==> config.mk <==
export PLATFORM = ihp-sg13g2
export DESIGN_NAME = uart_rx_fsm
export DESIGN_NICKNAME = d
export VERILOG_FILES = /design/src/rtl/uart_rx_pkg.sv /design/src/rtl/uart_rx_edge_bit_counter.sv /design/src/rtl/uart_rx_fsm.sv
export SDC_FILE = /design/constraint.sdc
export NUM_CORES = 1
export LEC_CHECK = 0
export ABC_CLOCK_PERIOD_IN_PS = 1300
export BUFFER_PORTS_ARGS = -buffer_cell sg13g2_buf_2
export CORE_UTILIZATION = 45
export DETAILED_ROUTE_END_ITERATION = 8
export PLACE_DENSITY = 0.72
export SLEW_MARGIN = 20
export SYNTH_ARGS = -nofsm -noshare
export SYNTH_HDL_FRONTEND = slang
export SYNTH_SLANG_ARGS = --single-unit
==> constraint.sdc <==
create_clock -name CLK -period 1.3 [get_ports CLK]
set_input_delay 0.13 -clock CLK [delete_from_list [all_inputs] [get_ports CLK]]
set_output_delay 0.13 -clock CLK [all_outputs]
set_load 0.01 [all_outputs]
==> src/rtl/uart_rx_pkg.sv <==
// Shared definitions for the UART receiver frame controller: state encoding,
// counter widths and the prescale value assumed out of reset.
package uart_rx_pkg;

    localparam int PRESCALE_W = 6;
    localparam int BIT_CNT_W  = 4;

    localparam logic [PRESCALE_W-1:0] PRESCALE_RST = 6'd8;

    typedef enum logic [2:0] {
        IDLE   = 3'd0,
        START  = 3'd1,
        DATA   = 3'd2,
        PARITY = 3'd3,
        STOP   = 3'd4,
        VALID  = 3'd5,
        BREAK  = 3'd6
    } rx_state_e;

    // States in which a bit is on the line and the oversample counter runs.
    function automatic logic is_counting(input rx_state_e st);
        return (st == START) || (st == DATA) || (st == PARITY) || (st == STOP);
    endfunction

endpackage

==> src/rtl/uart_rx_edge_bit_counter.sv <==
// Oversample (edge) and bit counters for the UART receiver. The edge counter
// wraps at the latched prescale value and each wrap advances the bit counter.
// A synchronous clear has priority over counting.
module uart_rx_edge_bit_counter
    import uart_rx_pkg::*;
(
    input  logic                  i_clk,
    input  logic                  i_rst_n,
    input  logic                  i_en,
    input  logic                  i_clr,
    input  logic [PRESCALE_W-1:0] i_prescale_q,
    output logic [PRESCALE_W-1:0] o_edge_cnt,
    output logic [BIT_CNT_W-1:0]  o_bit_cnt,
    output logic                  o_last,
    output logic                  o_pre_last
);

    logic [PRESCALE_W-1:0] r_edge_cnt;
    logic [BIT_CNT_W-1:0]  r_bit_cnt;
    logic                  w_last;
    logic                  w_pre_last;

    assign w_last     = (r_edge_cnt == (i_prescale_q - 6'd1));
    assign w_pre_last = (r_edge_cnt == (i_prescale_q - 6'd2));

    // Advance the edge counter each enabled cycle; wrap and bump the bit index on the last edge.
    always_ff @(posedge i_clk or negedge i_rst_n) begin
        if (!i_rst_n) begin
            r_edge_cnt <= 6'd0;
            r_bit_cnt  <= 4'd0;
        end else if (i_clr) begin
            r_edge_cnt <= 6'd0;
            r_bit_cnt  <= 4'd0;
        end else if (i_en) begin
            if (w_last) begin
                r_edge_cnt <= 6'd0;
                r_bit_cnt  <= r_bit_cnt + 4'd1;
            end else begin
                r_edge_cnt <= r_edge_cnt + 6'd1;
            end
        end
    end

    assign o_edge_cnt = r_edge_cnt;
    assign o_bit_cnt  = r_bit_cnt;
    assign o_last     = w_last;
    assign o_pre_last = w_pre_last;

endmodule

==> src/rtl/uart_rx_fsm.sv <==
// UART receiver frame controller. Walks start/data/parity/stop phases of an
// oversampled frame, drives the sampler/deserializer/checker enables and
// reports an accepted frame (data_valid) or a dropped one (frm_err).
// Optional line-break detection is compiled in with UART_RX_BREAK_DET_EN:
// an all-zero frame ending in a stop error raises break_det and parks in
// BREAK until the line returns high.
module uart_rx_fsm
    import uart_rx_pkg::*;
#(
    parameter int Data_width = 8
) (
    input  logic                  CLK,
    input  logic                  RST,
    input  logic                  RX_IN,
    input  logic                  PAR_EN,
    input  logic [PRESCALE_W-1:0] prescale,
    input  logic                  sampled_bit,
    input  logic                  par_err,
    input  logic                  strt_glitch,
    input  logic                  stp_err,
    output logic [PRESCALE_W-1:0] edge_cnt,
    output logic [BIT_CNT_W-1:0]  bit_cnt,
    output logic                  dat_samp_en,
    output logic                  deser_en,
    output logic                  strt_chk_en,
    output logic                  par_chk_en,
    output logic                  stp_chk_en,
    output logic                  data_valid,
    output logic                  frm_err,
    output logic                  break_det
);

    localparam logic [BIT_CNT_W-1:0] LAST_DATA_BIT = BIT_CNT_W'(Data_width);

    rx_state_e             r_state;
    rx_state_e             w_next_state;
    logic [PRESCALE_W-1:0] r_prescale_q;
    logic                  w_last;
    logic                  w_pre_last;
    logic                  w_cnt_en;
    logic                  w_cnt_clr;
    logic                  w_frm_err;
    logic                  w_start_entry;

    logic                  r_dat_samp_en;
    logic                  r_deser_en;
    logic                  r_strt_chk_en;
    logic                  r_par_chk_en;
    logic                  r_stp_chk_en;
    logic                  r_data_valid;
    logic                  r_frm_err;

`ifdef UART_RX_BREAK_DET_EN
    logic                  r_zero_flag;
    logic                  w_break;
    logic                  r_break_det;
`else
    logic                  w_unused_sampled_bit;
`endif

    // Counters run while a bit is on the line; they restart whenever a
    // counting phase is entered from outside or left for a non-counting one.
    assign w_cnt_en      = is_counting(r_state);
    assign w_cnt_clr     = !is_counting(r_state) || !is_counting(w_next_state);
    assign w_start_entry = (w_next_state == START) && (r_state != START);

    uart_rx_edge_bit_counter u_counter (
        .i_clk        (CLK),
        .i_rst_n      (RST),
        .i_en         (w_cnt_en),
        .i_clr        (w_cnt_clr),
        .i_prescale_q (r_prescale_q),
        .o_edge_cnt   (edge_cnt),
        .o_bit_cnt    (bit_cnt),
        .o_last       (w_last),
        .o_pre_last   (w_pre_last)
    );

    // Next-state decode; checker results are only looked at on the last edge of their own phase.
    always_comb begin
        w_next_state = r_state;
        w_frm_err    = 1'b0;
`ifdef UART_RX_BREAK_DET_EN
        w_break      = 1'b0;
`endif
        case (r_state)
            IDLE: begin
                if (!RX_IN) w_next_state = START;
                else        w_next_state = IDLE;
            end
            START: begin
                if (w_last) w_next_state = strt_glitch ? IDLE : DATA;
                else        w_next_state = START;
            end
            DATA: begin
                if (w_last && (bit_cnt == LAST_DATA_BIT)) w_next_state = PAR_EN ? PARITY : STOP;
                else                                      w_next_state = DATA;
            end
            PARITY: begin
                if (w_last) begin
                    if (par_err) begin
                        w_next_state = IDLE;
                        w_frm_err    = 1'b1;
                    end else begin
                        w_next_state = STOP;
                    end
                end else begin
                    w_next_state = PARITY;
                end
            end
            STOP: begin
                if (w_last) begin
                    if (stp_err) begin
`ifdef UART_RX_BREAK_DET_EN
                        if (r_zero_flag) begin
                            w_next_state = BREAK;
                            w_break      = 1'b1;
                        end else begin
                            w_next_state = IDLE;
                            w_frm_err    = 1'b1;
                        end
`else
                        w_next_state = IDLE;
                        w_frm_err    = 1'b1;
`endif
                    end else begin
                        w_next_state = VALID;
                    end
                end else begin
                    w_next_state = STOP;
                end
            end
            VALID: begin
                if (!RX_IN) w_next_state = START;
                else        w_next_state = IDLE;
            end
            BREAK: begin
`ifdef UART_RX_BREAK_DET_EN
                if (RX_IN) w_next_state = IDLE;
                else       w_next_state = BREAK;
`else
                w_next_state = IDLE;
`endif
            end
            default: begin
                w_next_state = IDLE;
            end
        endcase
    end

    // State register, prescale latch and registered Moore outputs aligned with the state they describe.
    always_ff @(posedge CLK or negedge RST) begin
        if (!RST) begin
            r_state       <= IDLE;
            r_prescale_q  <= PRESCALE_RST;
            r_dat_samp_en <= 1'b0;
            r_deser_en    <= 1'b0;
            r_strt_chk_en <= 1'b0;
            r_par_chk_en  <= 1'b0;
            r_stp_chk_en  <= 1'b0;
            r_data_valid  <= 1'b0;
            r_frm_err     <= 1'b0;
        end else begin
            r_state <= w_next_state;
            if (w_start_entry) begin
                r_prescale_q <= prescale;
            end
            r_dat_samp_en <= is_counting(w_next_state);
            r_strt_chk_en <= (w_next_state == START);
            r_par_chk_en  <= (w_next_state == PARITY);
            r_stp_chk_en  <= (w_next_state == STOP);
            r_data_valid  <= (w_next_state == VALID);
            r_frm_err     <= w_frm_err;
            // One edge early, so the strobe coincides with the last edge of each data bit.
            r_deser_en    <= (r_state == DATA) && w_pre_last;
        end
    end

`ifdef UART_RX_BREAK_DET_EN
    // Zero flag: armed on start entry, dropped once any data/parity bit samples high.
    always_ff @(posedge CLK or negedge RST) begin
        if (!RST) begin
            r_zero_flag <= 1'b0;
            r_break_det <= 1'b0;
        end else begin
            if (w_start_entry) begin
                r_zero_flag <= 1'b1;
            end else if (((r_state == DATA) || (r_state == PARITY)) && w_last && sampled_bit) begin
                r_zero_flag <= 1'b0;
            end
            r_break_det <= w_break;
        end
    end

    assign break_det = r_break_det;
`else
    assign w_unused_sampled_bit = sampled_bit;
    assign break_det            = 1'b0;
`endif

    assign dat_samp_en = r_dat_samp_en;
    assign deser_en    = r_deser_en;
    assign strt_chk_en = r_strt_chk_en;
    assign par_chk_en  = r_par_chk_en;
    assign stp_chk_en  = r_stp_chk_en;
    assign data_valid  = r_data_valid;
    assign frm_err     = r_frm_err;

endmodule

==> results of run 1 <==
worst paths after layout:
| kind | from | slack, ps | to |
|---|---|---|---|
| min reg2reg | r_prescale_q[3] | 310 | r_prescale_q[3] |
| max | r_prescale_q[1] | -300 | dat_samp_en |
| min in group asynchronous | RST | 160 | u_counter.o_bit_cnt[2] |
| max in group asynchronous | RST | 820 | data_valid |
| max reg2reg | r_prescale_q[1] | -300 | dat_samp_en |
| min | prescale[3] | 70 | r_prescale_q[3] |
synthesized netlist by cell type, drive strengths merged:
master  number  area, um^2
xnor2        8         116
and2         1        9.07
inv         11        59.9
a21o         1        12.7
tielo        1        7.26
nor3         4        43.5
nand2b       9        81.6
buf          6        85.3
a221oi       4        58.1
and4         1        14.5
or4          2        29.0
nand2        8        58.1
nand4        3        32.7
mux2        10         187
or3          2        25.4
a22oi        1        10.8
nor4         2        21.8
xor2         8         116
and3         2        25.4
a21oi        6        59.9
nor2b        6        54.4
nand3b       2        25.4
nand3        5        45.4
or2          1        10.9
dfrbpq      26        1270
nor2        16         116
o21ai        8        72.6
timing repair:
| item | CTS | global route |
|---|---|---|
| gates resized for setup | 7 | 11 |
| pin swaps | 5 | 4 |
| setup buffers | 1 | 5 |
| setup endpoints to repair | 11 | 17 |
cells by family after synthesis:
| family | count (synthesis) |
|---|---|
| mux | 10 |
| simple gates | 64 |
| buf+inv | 17 |
| xor+xnor | 16 |
| other cells | 1 |
| flops | 26 |
| compound gates | 20 |
worst max-delay path, stage by stage, from the launching register on:
cell and delay, ps:
dfrbpq_2 200, or2_2 160, or3_1 160, a21oi_2 90, nand3_1 180, buf_2 140, mux2_2 170, xor2_1 220
buf_1 120, nand2_1 40
sequential cells by signal, indices dropped and copies added (netlist names):
| signal | count |
|---|---|
| par_chk_en | 1 |
| r_prescale_q | 6 |
| strt_chk_en | 1 |
| deser_en | 1 |
| frm_err | 1 |
| r_state | 3 |
| data_valid | 1 |
| u_counter.o_bit_cnt | 4 |
| u_counter.o_edge_cnt | 6 |
| dat_samp_en | 1 |
| stp_chk_en | 1 |
cell usage in the layout (no fill, tap or decap), types with 4 or more instances in the layout:
master    instances
nand3_1           5
dfrbpq_1         20
buf_4             6
dfrbpq_2          6
nor2_1           14
xor2_1            8
nand2b_1          8
xnor2_1           8
a221oi_1          4
buf_2            34
inv_1            12
nand2_1           8
buf_1            39
o21ai_1           8
a21oi_1           5
mux2_1            7
nor2b_1           6
area by class of cell:
| class | instances | area, um^2 |
|---|---|---|
| Clock buffer | 6 | 79.8 |
| Clock inverter | 2 | 10.9 |
| Fill cell | 299 | 2120 |
| Inverter | 11 | 65.3 |
| Multi-Input combinational cell | 110 | 1250 |
| Sequential cell | 26 | 1280 |
| Tie cell | 1 | 7.26 |
| Timing Repair Buffer | 76 | 670 |
metal layers:
layer | vias up | share of wire (%) | track usage (%)
Metal2 | 578 | 54 | 15.1
Metal1 | 702 | - | -
Metal3 | 57 | 41 | 8.64
Metal4 | 2 | 5.4 | 0.193
Metal5 | - | 0.098 | 0
power breakdown:
| group | internal, uW | switching [uW] |
|---|---|---|
| logic | 743 | 677 |
| clock network | 155 | 166 |
| registers | 1440 | 119 |
through the flow:
stage               instance area [um^2]  TNS, ps
finish                              3370    -2330
global route                        3370    -4390
CTS                                 3280    -1050
detailed placement                  3140    -1110
global placement                    3140     -752
floorplan                           2660     -586
==> results.toml, run 1 <==
[place]
hpwlAfterDp_um = 3860
portBuffers = 29
globalplace.congestion = 0.484
dp_slack_ps = -159
dp.cells = 218

[setup_path]
endpoint_kind = "flip-flop"
required_ps = 1380
cp_data_arrival_time_ps = 1680
worst-path-max-fanout = 5
r2r_cells = 9
critical_path_class = "flip-flop to flip-flop"
critPathLaunchType = "flip-flop"

[sta]
slew_headroom_pct = 89.8
drv_fanout = 0
period_minus_slack_ps = 1600
setup_ws_ps = -302
worst_pin_slew_ps = 255
setup_viol = 16
hold_slack_ps = 69.7
fmax_mhz = 624
final-hold-violation-count = 0
fin_crit_sh_pct = 123
final.setup_skew_ps = 3.68
rsz0062_at_grt = "yes"
slew_viol_final = 0

[floorplanning]
die_h_um = 112
nWellTaps = 0
row_count = 19
die_area_um2 = 12500
start_util_pct = 48.4
io_pins = 32
die_w_um = 112
core_area_um2 = 5480

[logic_synthesis]
syn_area_um2 = 2650
synth-seq-cells = 26
avgSynthCellArea_um2 = 17.2
muxShareOfSynthArea_pct = 7.05
syn_nets = 168
synth-compound-area-share_pct = 8.07
syn_inst = 154
yosys.area_share.simple_pct = 22.4
yosysSeqAreaShare_pct = 48.0
synth.distinct_cells = 33
synth_comb_area_leader = "simple AND/OR/NAND/NOR gates"
yosys_warnings = 1
synth_xor_xnor_area_share_pct = 8.76

[cells_and_area]
area_growth_pct = 26.9
diodes = 0
final_net_count = 245
drive_gt1_share_pct = 26.3
fin_util_pct = 61.4
instances_no_fill = 232

[cts]
ctsHoldBuffers = 0
htreeDepth = 2
cts_inserted_buffers = 5
clockRootBuffer = "buf_4"
cts.sinks = 26
cts.clk_slew.worst_paths_ps = 50
clk_latency_ps = 190
clockBufferDepth = 2
cts_tree = "built"

[global_route]
grt_max_degree = 9
antenna_found_initial = 0
overflow = 0
grt_pass1_wl_um = 8000
first_global_vias = 1317
track_usage_pct = 5.78

[routing]
firstDrtPassIters = 4
wl_per_cell_um = 22.1
drc_errors = 0
routed_wl_um = 5120
dr_wl_metal4_um = 277
ant_nets = 0
routed_via_density = 5.77
drt_iter0_drc = 72
vias = 1339
wl_metal3_um = 2090
wl_metal2_um = 2750

[power]
p_leak_uw = 0.150
power_uw = 3300
irDropWorstVdd_mv = 11.9
power_density_nw_per_um2 = 979

[hold_path]
holdPathStages = 2
hold_path.class = "primary input to flip-flop"

[flow_run]
cap_violations = 0

[outcome]
status = "finished with violations"
violations = "setup timing"
Note: power is estimated with default switching activity, not from simulation.
==> run 2: changes to the inputs <==
ABC_CLOCK_PERIOD_IN_PS = 1900   (was 1300)
MAX_ROUTING_LAYER = Metal4   (was default)
PLACE_DENSITY = 0.69   (was 0.72)
clock period = 1.9 ns   (was 1.3 ns; I/O delays follow)
==> results.toml, run 2 (synthesis gave the netlist of run 1 again) <==
[outcome]
status = "completed"

[sta]
rsz0062_at_grt = "no"
setup_viol = 0
finalSetupTns_ps = 0
slew_viol_final = 0
final.setup_skew_ps = 1.98
fmax_mhz = 617
fin_crit_sh_pct = 85.3
setup_ws_ps = 280
hold_slack_ps = 132
drv_fanout = 0
final-hold-violation-count = 0
worst_pin_slew_ps = 229
slew_headroom_pct = 90.9
period_minus_slack_ps = 1620

[hold_path]
holdPathStages = 2
hold_end = "r_prescale_q[3]"
hold_path.class = "primary input to flip-flop"
hp-start = "prescale[3]"

[cts]
cts.sinks = 26
clockBufferDepth = 2
cts_tree = "built"
clk_latency_ps = 190
ctsHoldBuffers = 0
ctsResizeCount = 0
cts.clk_slew.worst_paths_ps = 50
cts_setup_buffers = 0
htreeDepth = 2
clockRootBuffer = "buf_4"
cts_inserted_buffers = 5

[power]
p_comb_share_pct = 33.6
power_uw = 1980
internal-power_uw = 1410
power.net_switching_uw = 576
irDropWorstVdd_mv = 3.57
p_leak_uw = 0.174
clockPowerShare_pct = 10.8
netSwitchingFraction_pct = 29.0
power_density_nw_per_um2 = 671
p_seq_share_pct = 55.6

[setup_path]
critPathLaunchType = "flip-flop"
cp_data_arrival_time_ps = 1670
ff2ff_setup_slack_ps = 280
r2r_start = "u_counter.o_edge_cnt[3]"
r2r_cells = 7
required_ps = 1950
worst-path-max-fanout = 5
rr_endpoint = "u_counter.o_bit_cnt[0]"
endpoint_kind = "flip-flop"
critical_path_class = "flip-flop to flip-flop"

[cells_and_area]
drive_gt1_share_pct = 21.1
fin_util_pct = 54.0
final_cell_mix = "buf_2 (29), dfrbpq_1 (26), nor2_1 (16)"
area_growth_pct = 11.5
diodes = 0
nFillCells = 300
final_common_cell = "buf_2"
final_net_count = 204

[floorplanning]
nWellTaps = 0
core_area_um2 = 5480
start_util_pct = 48.4
die_w_um = 112
io_pins = 32
row_count = 19
die_h_um = 112
die_area_um2 = 12500

[flow_run]
cap_violations = 0

[place]
globalplace.congestion = 0.574
hpwlAfterDp_um = 3660
dp_slack_ps = 275
portBuffers = 29

[global_route]
track_usage_pct = 7.78
grt_pass1_wl_um = 7700
overflow = 0
first_global_vias = 1203
grt_max_degree = 9
antenna_found_initial = 0

[routing]
drt_iter0_drc = 60
wl_per_cell_um = 24.0
ant_nets = 0
firstDrtPassIters = 4
routed_wl_um = 4560
vias = 1170
routed_via_density = 6.16
drc_errors = 0
==> run 2: worst max path at each step <==
stage | from | to | cells past startpoint
finish | u_counter.o_edge_cnt[3] | u_counter.o_bit_cnt[0] | 7
global route | u_counter.o_edge_cnt[3] | u_counter.o_bit_cnt[0] | 7
CTS | u_counter.o_edge_cnt[3] | u_counter.o_bit_cnt[0] | 7
detailed placement | u_counter.o_edge_cnt[3] | u_counter.o_bit_cnt[0] | 7
global placement | u_counter.o_edge_cnt[3] | u_counter.o_bit_cnt[3] | 7
floorplan | u_counter.o_edge_cnt[3] | u_counter.o_bit_cnt[0] | 8
==> run 2: critical path: stages (launching register included) <==
cell	delay, ps
dfrbpq_1	250
xnor2_1	190
mux2_1	200
mux2_2	150
and3_1	130
a22oi_1	170
xor2_1	190
a221oi_1	190
==> run 2: stage by stage <==
| step | instance area [um^2] | instances |
|---|---|---|
| 6_report | 2960 | 190 |
| 5_1_grt | 2960 | 190 |
| 3_5_place_dp | 2870 | 183 |
| 2_1_floorplan | 2650 | 154 |
| 4_1_cts | 2960 | 190 |
| 3_3_place_gp | 2870 | 183 |
==> run 2: layout make-up <==
| type | instances | area [um^2] | share of cell area (%) |
|---|---|---|---|
| clock buffer | 5 | 72.6 | 2.45 |
| clock inverter | 2 | 10.9 | 0.368 |
| inverter | 11 | 59.9 | 2.02 |
| multi-input combinational | 110 | 1230 | 41.5 |
| sequential | 26 | 1270 | 43.1 |
| tie | 1 | 7.26 | 0.245 |
| timing repair buffer | 35 | 307 | 10.4 |
==> run 2: routing by layer <==
layer / vias up / wire (um) / GRT usage, %
Metal1: 615 / - / -
Metal3: 39 / 1840 / 8.15
Metal4: 0 / 186 / 0
Metal5: - / 0 / -
Metal2: 516 / 2530 / 15.1
==> run 2: power by group through the flow <==
stage | sequential, uW | clock [uW] | combinational [uW]
after detailed placement | 1110 | 0 | 669
final | 1100 | 215 | 666
after global placement | 1110 | 0 | 651
after global routing | 1130 | 246 | 751
after CTS | 1100 | 222 | 673
after floorplan | 1090 | 0 | 512
